<file path="src/rtl/uart_tx_buffered.sv">
// uart_tx_buffered: FIFO-buffered UART transmitter with configurable data width, parity and stop bits
module uart_tx_buffered #(
  parameter int CLKS_PER_BIT = 434,
  parameter int DATA_BITS    = 8,
  parameter int PARITY       = 0,
  parameter int STOP_BITS    = 1,
  parameter int FIFO_DEPTH   = 4
) (
  input  logic                                 clk,
  input  logic                                 reset,
  input  logic [DATA_BITS-1:0]                 tx_data,
  input  logic                                 tx_request,
  output logic                                 tx_full,
  output logic [$clog2(FIFO_DEPTH+1)-1:0]      tx_count,
  output logic                                 tx_busy,
  output logic                                 tx_dropped,
  output logic                                 tx_line
);
  localparam int AW = $clog2(FIFO_DEPTH);
  localparam int CW = $clog2(FIFO_DEPTH + 1);
  localparam int BW = CLKS_PER_BIT > 1 ? $clog2(CLKS_PER_BIT) : 1;
  localparam int IW = $clog2(DATA_BITS);
  typedef enum logic [2:0] {IDLE, START, DATA, PAR, STOP} state_t;
  state_t               r_state;
  logic [DATA_BITS-1:0] r_mem [FIFO_DEPTH];
  logic [AW-1:0]        r_wptr, r_rptr;
  logic [CW-1:0]        r_count;
  logic                 r_full, r_dropped, r_line, r_par, r_stop_idx;
  logic [BW-1:0]        r_baud;
  logic [IW-1:0]        r_bit_idx;
  logic [DATA_BITS-1:0] r_shift;
  logic                 w_push, w_pop, w_tick, w_last_stop;
  logic [CW-1:0]        w_count_nxt;
  logic [DATA_BITS-1:0] w_head;
  // full is the registered flag, so a push at full is refused even if a pop happens on the same edge
  assign w_push      = tx_request & ~r_full;
  assign w_tick      = r_baud == '0;
  assign w_last_stop = r_state == STOP && w_tick && r_stop_idx == 1'(STOP_BITS - 1);
  assign w_pop       = (r_state == IDLE || w_last_stop) && r_count != '0;
  assign w_count_nxt = r_count + CW'(w_push) - CW'(w_pop);
  assign w_head      = r_mem[r_rptr];
  always_ff @(posedge clk)
    if (w_push && !reset) r_mem[r_wptr] <= tx_data;
  always_ff @(posedge clk) begin
    if (reset) begin
      r_wptr    <= '0;
      r_rptr    <= '0;
      r_count   <= '0;
      r_full    <= 1'b0;
      r_dropped <= 1'b0;
    end else begin
      r_wptr    <= r_wptr + AW'(w_push);
      r_rptr    <= r_rptr + AW'(w_pop);
      r_count   <= w_count_nxt;
      r_full    <= w_count_nxt == CW'(FIFO_DEPTH);
      r_dropped <= tx_request & r_full;
    end
  end
  always_ff @(posedge clk) begin
    if (reset) begin
      r_state    <= IDLE;
      r_line     <= 1'b1;
      r_baud     <= '0;
      r_bit_idx  <= '0;
      r_stop_idx <= 1'b0;
      r_shift    <= '0;
      r_par      <= 1'b0;
    end else begin
      r_baud <= w_tick ? BW'(CLKS_PER_BIT - 1) : r_baud - 1'b1;
      if (w_pop) begin
        r_state <= START;
        r_line  <= 1'b0;
        r_shift <= w_head;
        r_par   <= (PARITY == 2) ^ (^w_head);
        r_baud  <= BW'(CLKS_PER_BIT - 1);
      end else if (w_tick) begin
        case (r_state)
          START: begin
            r_state   <= DATA;
            r_line    <= r_shift[0];
            r_shift   <= r_shift >> 1;
            r_bit_idx <= '0;
          end
          DATA: begin
            if (r_bit_idx == IW'(DATA_BITS - 1)) begin
              r_state    <= PARITY != 0 ? PAR : STOP;
              r_line     <= PARITY != 0 ? r_par : 1'b1;
              r_stop_idx <= 1'b0;
            end else begin
              r_bit_idx <= r_bit_idx + 1'b1;
              r_line    <= r_shift[0];
              r_shift   <= r_shift >> 1;
            end
          end
          PAR: begin
            r_state    <= STOP;
            r_line     <= 1'b1;
            r_stop_idx <= 1'b0;
          end
          STOP: begin
            r_state    <= w_last_stop ? IDLE : STOP;
            r_line     <= 1'b1;
            r_stop_idx <= 1'b1;
          end
          default: ;
        endcase
      end
    end
  end
  assign tx_line    = r_line;
  assign tx_full    = r_full;
  assign tx_count   = r_count;
  assign tx_busy    = r_state != IDLE;
  assign tx_dropped = r_dropped;
endmodule
</file>
<file path="config.mk">
export PLATFORM = ihp-sg13g2
export DESIGN_NAME = uart_tx_buffered
export DESIGN_NICKNAME = d
export VERILOG_FILES = /design/src/rtl/uart_tx_buffered.sv
export SDC_FILE = /design/constraint.sdc
export NUM_CORES = 1
export LEC_CHECK = 0
export ABC_AREA = 0
export BUFFER_PORTS_ARGS = -buffer_cell sg13g2_buf_2
export CAP_MARGIN = 5
export CORE_ASPECT_RATIO = 0.75
export CORE_MARGIN = 18
export CORE_UTILIZATION = 60
export DETAILED_ROUTE_END_ITERATION = 10
export HOLD_SLACK_MARGIN = 0.12
export PLACE_DENSITY = 0.82
export SLEW_MARGIN = 40
export SYNTH_ARGS = -nofsm -noshare
export SYNTH_HDL_FRONTEND = slang
export SYNTH_SLANG_ARGS = --single-unit
</file>
<file path="constraint.sdc">
create_clock -name clk -period 1.5 [get_ports clk]
set_input_delay 0.15 -clock clk [delete_from_list [all_inputs] [get_ports clk]]
set_output_delay 0.15 -clock clk [all_outputs]
set_load 0.01 [all_outputs]
</file>
==> results.toml, run 1 <==
[route]
firstDrtPassIters = 5
detail_route.vias_per_cell = 5.873
detailroute.wirelength.metal4_um = 168
detail_route.iter0.violations = 86
drc_errors = 0
postRouteWirelength_mm = 9.271
detailroute.via_count = 2367
metal3_wirelength_mm = 4.010
wl_per_cell_um = 23.00
metal2_length_mm = 5.092
ant_nets = 0

[pwr]
power.total_mw = 5.943
power.leakage_nw = 196.5
swShare_pct = 23.39
power_density_nw_per_um2 = 839.8
internal_power_mw = 4.553
p_clk_share_pct = 22.5
combPwrFrac_pct = 22.3
peakVddDrop_mv = 11.97
share_seq_of_total_power_pct = 55.1
p_sw_mw = 1.390

[clocking]
clk_pin_slew_ps = 30
clkSinkCount = 66
cts_made_buffers = 17
worst_skew_pair.late_latency_ps = 330
cts.path.max_buffers = 2
cts.root.buffer_cell = "sg13g2_buf_4"
clock_tree.htree_level_count = 4
clock_tree_from_tritoncts = "built"

[final_layout]
register_area_um2 = 3233
mostFrequentLayoutCells = "sg13g2_dfrbpq_1, sg13g2_tiehi, sg13g2_mux2_1"
layout-area-overhead-vs-synth_pct = 20.59
layout.core_utilization_pct = 74.80
final_nets = 402
insertedDiodeCount = 0
multi_input_logic_area_um2 = 2410
fraction_of_final_layout_cells_with_drive_strength_greater_than_1_pct = 11.41
num-fill-cells = 386
final_cell_count_no_fill = 403

[setup_path]
worstSetupPathType = "flop to flop"
required_ps = 1700
crit_chain = "nor4_2 -> and3_2 -> and3_1 -> buf_1 -> a22oi_1 -> a21oi_1"
critical-path-slowest-cell = "sg13g2_and3_2"
critical_path.max_stage_delay_ps = 250
worst-path-max-fanout = 8
cp-end-kind = "flop"
data_arrival_time_of_the_critical_path_ps = 1590
worst_setup_path_start_kind = "flop"
critPathTopFamily = "simple AND/OR/NAND/NOR gates"
path_buf_inv = 1

[timing]
report.final.slew_viol_count = 0
finalSetupViolations = 0
fin_skew_ps = 5.008
drv_fanout = 1
rsz0062_at_grt = "no"
setup_tns_ps = 0
timing.fmax_mhz = 717.0
holdWs_ps = 149.8
layout_worst_path_cycle_share_pct = 92.97
final.min_clock_period_ps = 1395
final_hold_viol_count = 0
max_slew_margin_pct = 88.57
worst_pin_slew_ps = 286.5

[worst_hold_path]
min_path_type = "input port to flop"

[flow_run]
max_cap_violations = 0

[synth]
avgSynthCellArea_um2 = 21.18
synth.yosys.warnings = 1
synth.distinct_cells = 34
syn_inst = 277
synthesized_cell_area_um2 = 5868
ys_ff_latch = 66
synth.yosys.seq_area_share_pct = 55.10

[run_status]
violations = "max-fanout violations"
outcome = "finished, violations left"

[floorplan]
die_h_um = 121.6
initial_utilization_pct = 62.03
die_width_um = 150.2
floorplan.io_pins = 18
core_area_um2 = 9460
rows = 22
die-area_um2 = 18270
taps = 0

[global_route]
grt_start_max_net_pins = 17
grt_first_pass_wirelength_mm = 15.16
grt.overflow.total = 0
global_routing_usage_summed_across_all_routing_layers_pct = 7.540
antenna_found_initial = 0
grt_pass1_vias = 2426

[placed_design]
hpwl_mm = 6.615
dp_cells = 362
place_congestion = 0.4836
port-buffer-count = 17
-- power groups by stage --
stage | combinational [mW] | sequential, mW | clock (mW)
floorplan | 1.12 | 3.21 | 0
global placement | 1.23 | 3.28 | 0
detailed placement | 1.27 | 3.30 | 0
CTS | 1.30 | 3.28 | 1.35
global route | 1.45 | 3.32 | 1.44
finish | 1.33 | 3.28 | 1.34
-- path summary, 6_finish.rpt --
check	startpoint	to	slack, ps	cells after the start
worst max-delay path	r_baud[0]	r_shift[2]	110	6
worst min-delay path	reset	r_bit_idx[0]	150	3
worst max register to register	r_baud[0]	r_shift[2]	110	6
worst min register to register	r_shift[7]	r_shift[7]	310	2
-- Yosys cell counts, drive strengths merged --
| cell | instances | area, um^2 |
|---|---|---|
| a21oi | 21 | 196.0 |
| a21o | 3 | 38.10 |
| nor4 | 8 | 119.8 |
| dfrbpq | 66 | 3233 |
| or2 | 2 | 18.14 |
| nor3 | 8 | 72.58 |
| nor2 | 17 | 130.6 |
| mux2 | 32 | 580.6 |
| nand3b | 3 | 38.10 |
| nand4 | 3 | 32.66 |
| nand3 | 14 | 127.0 |
| or3 | 3 | 38.10 |
| xnor2 | 8 | 116.1 |
| a221oi | 4 | 58.06 |
| inv | 7 | 39.92 |
| or4 | 3 | 43.55 |
| nand2 | 15 | 108.9 |
| and2 | 1 | 9.072 |
| nand2b | 7 | 63.50 |
| a22oi | 8 | 86.79 |
| and3 | 4 | 50.80 |
| mux4 | 8 | 304.8 |
| nor2b | 4 | 36.29 |
| o21ai | 9 | 81.65 |
| tiehi | 1 | 7.258 |
| xor2 | 3 | 43.55 |
| buf | 15 | 192.3 |
-- logic make-up (layout without fill, tap and decap cells) --
group / Yosys count / in the layout / synth area share (%)
flops: 66 / 66 / 55.10
other cells: 1 / 66 / 0.1237
xor+xnor: 11 / 11 / 2.721
buf+inv: 22 / 83 / 3.958
mux: 40 / 40 / 15.09
simple gates: 92 / 92 / 15.15
compound gates: 45 / 45 / 7.849
-- worst min-delay path, delay by kind of cell --
kind	cells	cell delay, ps
AO/OA/AOI/OAI	1	60
buffers and inverters	2	240
-- final cells by class --
type                       count  area share (%)
tie                           66           6.769
multi-input combinational    188           34.05
sequential                    66           45.69
clock inverter                14           1.077
timing repair buffer          45           6.308
clock buffer                  17           5.538
inverter                       7          0.5641
-- state kept, by name (all words and copies together) (netlist names), 2 cells and up --
register / count
r_wptr: 2
r_baud: 9
r_rptr: 2
tx_count: 3
r_bit_idx: 3
r_shift: 8
r_mem: 32
r_state: 3
-- metrics by stage --
step           area, um^2  worst slack (ps)
6_report             7076             105.4
4_1_cts              7054             70.85
3_5_place_dp         6439             90.42
3_3_place_gp         6439             193.5
5_1_grt              7076             3.119
2_1_floorplan        6340             358.2
-- per-layer routing --
metal   vias to the layer above  global-route usage, %  part of all wire (%)
Metal2                     1076                  18.95                    55
Metal5                        -                      0                     0
Metal3                       53                  12.00                    43
Metal4                        0                0.05192                   1.8
Metal1                     1238                      -                     -
-- what timing repair did --
item	in CTS	in global routing
setup buffers	0	1
endpoints found under the setup margin	0	9
gates resized for setup	0	4
hold endpoints to repair	33	0
hold buffers	9	0
(Power assumes the default switching activity.)
==> run 2: changes to the inputs <==
- CELL_PAD_IN_SITES_DETAIL_PLACEMENT: not set -> 1
- CELL_PAD_IN_SITES_GLOBAL_PLACEMENT: not set -> 2
- CORE_UTILIZATION: 60 -> 44
- PLACE_DENSITY: 0.82 -> not set
- PLACE_DENSITY_LB_ADDON: not set -> 0.1
==> run 2 against run 1 <==
The run still ends with max-fanout violations unresolved; clock power hardly changed; combinational power hardly changed; flip-flop and latch count stayed put; non-clock buffer count is 5 higher; clock-buffer cell count stayed put; sequential share of layout area is 0.28 points lower; utilization is 20 points lower.
==> results.toml, run 2 (same netlist as run 1, synthesis figures left out) <==
[setup_path]
data_arrival_time_of_the_critical_path_ps = 1580
required_ps = 1700
cp-end-kind = "flop"
worst-path-max-fanout = 7
worst_setup_path_start_kind = "flop"
worstSetupPathType = "flop to flop"

[run_status]
violations = "max-fanout violations"
outcome = "finished, violations left"

[final_layout]
fraction_of_final_layout_cells_with_drive_strength_greater_than_1_pct = 10.78
insertedDiodeCount = 0
largestRegisters = "r_mem x32, r_baud x9, r_shift x8"
largest_register = "r_mem"
flip_flop_count_of_the_largest_register_all_copies_and_words_added = 32
mostFrequentLayoutCells = "sg13g2_dfrbpq_1, sg13g2_tiehi, sg13g2_mux2_1"
layout-area-overhead-vs-synth_pct = 21.34
final_nets = 407

[clocking]
cts.path.max_buffers = 2
clk_pin_slew_ps = 30
clock_tree_from_tritoncts = "built"
clkSinkCount = 66
worst_skew_pair.late_latency_ps = 330
cts_made_buffers = 17
clock_tree.htree_level_count = 4
cts.root.buffer_cell = "sg13g2_buf_4"

[route]
metal3_wirelength_mm = 5.013
ant_nets = 0
drc_errors = 0
detailroute.via_count = 2330
metal2_length_mm = 4.782
detail_route.vias_per_cell = 5.711
detailroute.wirelength.metal4_um = 48
wl_per_cell_um = 24.13
firstDrtPassIters = 4
detail_route.iter0.violations = 124
postRouteWirelength_mm = 9.844

[timing]
drv_fanout = 1
setup_tns_ps = 0
report.final.slew_viol_count = 0
worst_pin_slew_ps = 305.0
finalSetupViolations = 0
rsz0062_at_grt = "no"
holdWs_ps = 308.5
max_slew_margin_pct = 87.84
timing.fmax_mhz = 724.9
final.min_clock_period_ps = 1379
final_hold_viol_count = 0
layout_worst_path_cycle_share_pct = 91.96
fin_skew_ps = 4.850

[floorplan]
die-area_um2 = 23030
die_h_um = 136.0
initial_utilization_pct = 44.90
rows = 26
die_width_um = 169.3
floorplan.io_pins = 18
core_area_um2 = 13070
taps = 0

[pwr]
p_clk_share_pct = 22.7
p_sw_mw = 1.421
swShare_pct = 23.71
share_seq_of_total_power_pct = 54.8
internal_power_mw = 4.570
power_density_nw_per_um2 = 841.5
combPwrFrac_pct = 22.4
peakVddDrop_mv = 10.25
power.leakage_nw = 376.0

[placed_design]
hpwl_mm = 7.257
place_congestion = 0.4731
port-buffer-count = 17

[global_route]
antenna_found_initial = 0
grt_pass1_vias = 2687
grt_first_pass_wirelength_mm = 16.62
global_routing_usage_summed_across_all_routing_layers_pct = 6.494
grt_start_max_net_pins = 17
grt.overflow.total = 0

[worst_hold_path]
min_path_type = "flop to flop"

[flow_run]
max_cap_violations = 0
==> run 2: worst paths after layout <==
kind | to | start | slack, ps | cells past startpoint
worst min-delay path | r_shift[1] | r_shift[1] | 310 | 2
worst max register to register | r_shift[3] | r_baud[0] | 120 | 6
worst max-delay path | r_shift[3] | r_baud[0] | 120 | 6
worst min register to register | r_shift[1] | r_shift[1] | 310 | 2
==> run 2: layout make-up <==
| class | instances | area (um^2) |
|---|---|---|
| tie | 66 | 479.0 |
| fill | 828 | 5948 |
| clock inverter | 14 | 76.20 |
| multi-input combinational | 188 | 2397 |
| inverter | 7 | 39.92 |
| clock buffer | 17 | 391.9 |
| timing repair buffer | 50 | 502.6 |
| sequential | 66 | 3233 |
==> run 2: power groups by stage <==
| stage | registers, mW | logic, mW | clock network, mW |
|---|---|---|---|
| after detailed placement | 3.31 | 1.31 | 0 |
| after floorplan | 3.21 | 1.12 | 0 |
| final | 3.28 | 1.34 | 1.36 |
| after global routing | 3.33 | 1.49 | 1.50 |
| after global placement | 3.30 | 1.30 | 0 |
| after CTS | 3.29 | 1.34 | 1.41 |
==> run 2: repair_timing <==
item                                    CTS  global route
endpoints found under the setup margin    0             7
hold endpoints to repair                 34             0
hold buffers                             10             0
gates resized for setup                   0             2
setup buffers                             0             1
==> run 2: through the flow <==
stage	setup slack (ps)	area [um^2]	cells	utilization (%)	power, mW
floorplan	358.2	6340	342	-	4.328
global placement	131.3	6477	366	49.57	4.600
detailed placement	80.02	6477	366	49.57	4.624
CTS	64.04	7109	407	54.40	6.034
global route	5.364	7120	408	54.48	6.318
finish	120.5	7120	408	54.48	5.991
==> run 2: worst max-delay path: stages (launching register included) <==
cell             delay (ps)
sg13g2_dfrbpq_1         220
sg13g2_nor4_2           250
sg13g2_and2_2           230
sg13g2_a21o_1           230
sg13g2_buf_1            150
sg13g2_a22oi_1           80
sg13g2_a21oi_1           80
==> run 2: layer usage <==
metal	share of wire (%)	track usage, %
Metal4	0.49	0
Metal5	0	0
Metal2	49	14.74
Metal3	51	11.60
==> run 3: changes to the inputs <==
- CELL_PAD_IN_SITES_DETAIL_PLACEMENT: 1 -> 0
- CELL_PAD_IN_SITES_GLOBAL_PLACEMENT: 2 -> 1
- CORE_UTILIZATION: 44 -> 51
==> run 3 against run 2 <==
The run still ends with max-fanout violations unresolved; utilization grew 8.9 points; flip-flop and latch count is the same; routed wire length shrank 8.2%; combinational power shrank 3%; global-route usage shrank 0.090 points; register-to-register slack gained 20 ps; sequential power is essentially flat; first-iteration DRC count shrank 43%.
==> results.toml, run 3 (same netlist as run 1, synthesis figures left out) <==
[global_route]
grt_pass1_vias = 2411
antenna_found_initial = 0
grt_start_max_net_pins = 17
grt_first_pass_wirelength_mm = 14.58
grt.overflow.total = 0
global_routing_usage_summed_across_all_routing_layers_pct = 6.405

[final_layout]
insertedDiodeCount = 0
largestRegisters = "r_mem x32, r_baud x9, r_shift x8"
largest_register = "r_mem"
flip_flop_count_of_the_largest_register_all_copies_and_words_added = 32
multi_input_logic_area_um2 = 2397
num-fill-cells = 553
register_area_um2 = 3233
fraction_of_final_layout_cells_with_drive_strength_greater_than_1_pct = 10.89
final_cell_count_no_fill = 404
layout-area-overhead-vs-synth_pct = 20.84
mostFrequentLayoutCells = "sg13g2_dfrbpq_1, sg13g2_tiehi, sg13g2_mux2_1"
final_nets = 403

[floorplan]
die_width_um = 159.9
initial_utilization_pct = 52.43
rows = 24
die_h_um = 128.9
core_area_um2 = 11190
die-area_um2 = 20600
taps = 0
floorplan.io_pins = 18

[pwr]
power_density_nw_per_um2 = 836.7
combPwrFrac_pct = 22.0
p_sw_mw = 1.373
power.leakage_nw = 297.2
p_clk_share_pct = 22.7
peakVddDrop_mv = 7.497
internal_power_mw = 4.559
share_seq_of_total_power_pct = 55.3
swShare_pct = 23.15

[route]
postRouteWirelength_mm = 9.033
firstDrtPassIters = 4
highest-signal-layer = "Metal4"
detail_route.iter0.violations = 71
ant_nets = 0
detailroute.via_count = 2249
detail_route.vias_per_cell = 5.567
wl_per_cell_um = 22.36
detailroute.wirelength.metal4_um = 22
metal3_wirelength_mm = 4.387
drc_errors = 0
metal2_length_mm = 4.623

[clocking]
clk_pin_slew_ps = 30
postCtsSetupBuffers = 0
cts_made_buffers = 17
cts.path.max_buffers = 2
cts.root.buffer_cell = "sg13g2_buf_4"
clock_tree_from_tritoncts = "built"
clock_tree.htree_level_count = 4
clkSinkCount = 66
worst_skew_pair.late_latency_ps = 330

[setup_path]
worst_r2r_path_depth = 6
worst_setup_path_start_kind = "flop"
worstSetupPathType = "flop to flop"
worstSetupEndpoint = "r_shift[4]"
worst-path-max-fanout = 8
data_arrival_time_of_the_critical_path_ps = 1560
crit-reg2reg-launch = "r_baud[0]"
worstSetupStartpoint = "r_baud[0]"
r2r_slack_ps = 140
cp-end-kind = "flop"
r2r-end = "r_shift[4]"
required_ps = 1700

[run_status]
outcome = "finished, violations left"
violations = "max-fanout violations"

[timing]
worst_pin_slew_ps = 318.0
finalSetupViolations = 0
report.final.slew_viol_count = 0
layout_worst_path_cycle_share_pct = 90.76
rsz0062_at_grt = "no"
setup_tns_ps = 0
max_slew_margin_pct = 87.32
timing.fmax_mhz = 734.6
fin_skew_ps = 5.742
final_hold_viol_count = 0
final.min_clock_period_ps = 1361
drv_fanout = 1

[flow_run]
max_cap_violations = 0

[placed_design]
place_congestion = 0.4680
dp_cells = 363
port-buffer-count = 17
hpwl_mm = 6.626

[worst_hold_path]
min_path_type = "flop to flop"
-- run 3: changes by cell type in the layout (fill, tap and decap cells not counted), sizes merged --
| cell | delta |
|---|---|
| buf | -4 |
-- run 3: layout make-up --
type	instances	share of cell area [%]
Clock buffer	17	5.527
Clock inverter	14	1.075
Inverter	7	0.5629
Multi-Input combinational cell	188	33.80
Sequential cell	66	45.60
Tie cell	66	6.755
Timing Repair Buffer	46	6.679
-- run 3: critical path, stage by stage (launching register included) --
cell             delay, ps
sg13g2_dfrbpq_1        220
sg13g2_nor4_2          230
sg13g2_and3_1          260
sg13g2_and3_1          160
sg13g2_buf_1           170
sg13g2_a22oi_1         120
sg13g2_a21oi_1          70
-- run 3: worst min-delay path by stage --
stage                     from         end  slack, ps  cells after the start
floorplan           tx_request  tx_dropped        240                      1
CTS                 r_shift[4]  r_shift[4]        310                      2
global placement    r_shift[2]  r_shift[2]        290                      2
detailed placement  r_shift[4]  r_shift[4]        300                      2
global route        r_shift[4]  r_shift[4]        320                      2
finish              r_shift[0]  r_shift[0]        310                      2
-- run 3: repair_timing --
action	in CTS	in global routing
hold endpoints to repair	34	0
hold buffers	10	0
resized for setup	0	1
setup endpoints to repair	0	1
-- run 3: per-layer routing --
layer	global-route usage, %	vias to the layer above
Metal5	0	-
Metal4	0	0
Metal3	11.15	14
Metal2	14.99	994
Metal1	-	1241
-- run 3: power by group through the flow --
stage | Clock [mW] | Sequential, mW | Combinational (mW)
floorplan | 0 | 3.21 | 1.12
global placement | 0 | 3.30 | 1.27
detailed placement | 0 | 3.31 | 1.28
CTS | 1.38 | 3.29 | 1.31
global route | 1.46 | 3.32 | 1.45
finish | 1.35 | 3.28 | 1.30
-- run 3: per-stage QoR --
stage,util [%],worst slack [ps],area [um^2],power [mW],hold WS (ps)
global route,63.36,24.34,7091,6.230,324.9
floorplan,-,358.2,6340,4.328,240.5
global placement,57.70,160.6,6457,4.565,294.0
finish,63.36,138.7,7091,5.933,306.3
detailed placement,57.70,114.5,6457,4.596,297.1
CTS,63.34,96.71,7089,5.974,308.1
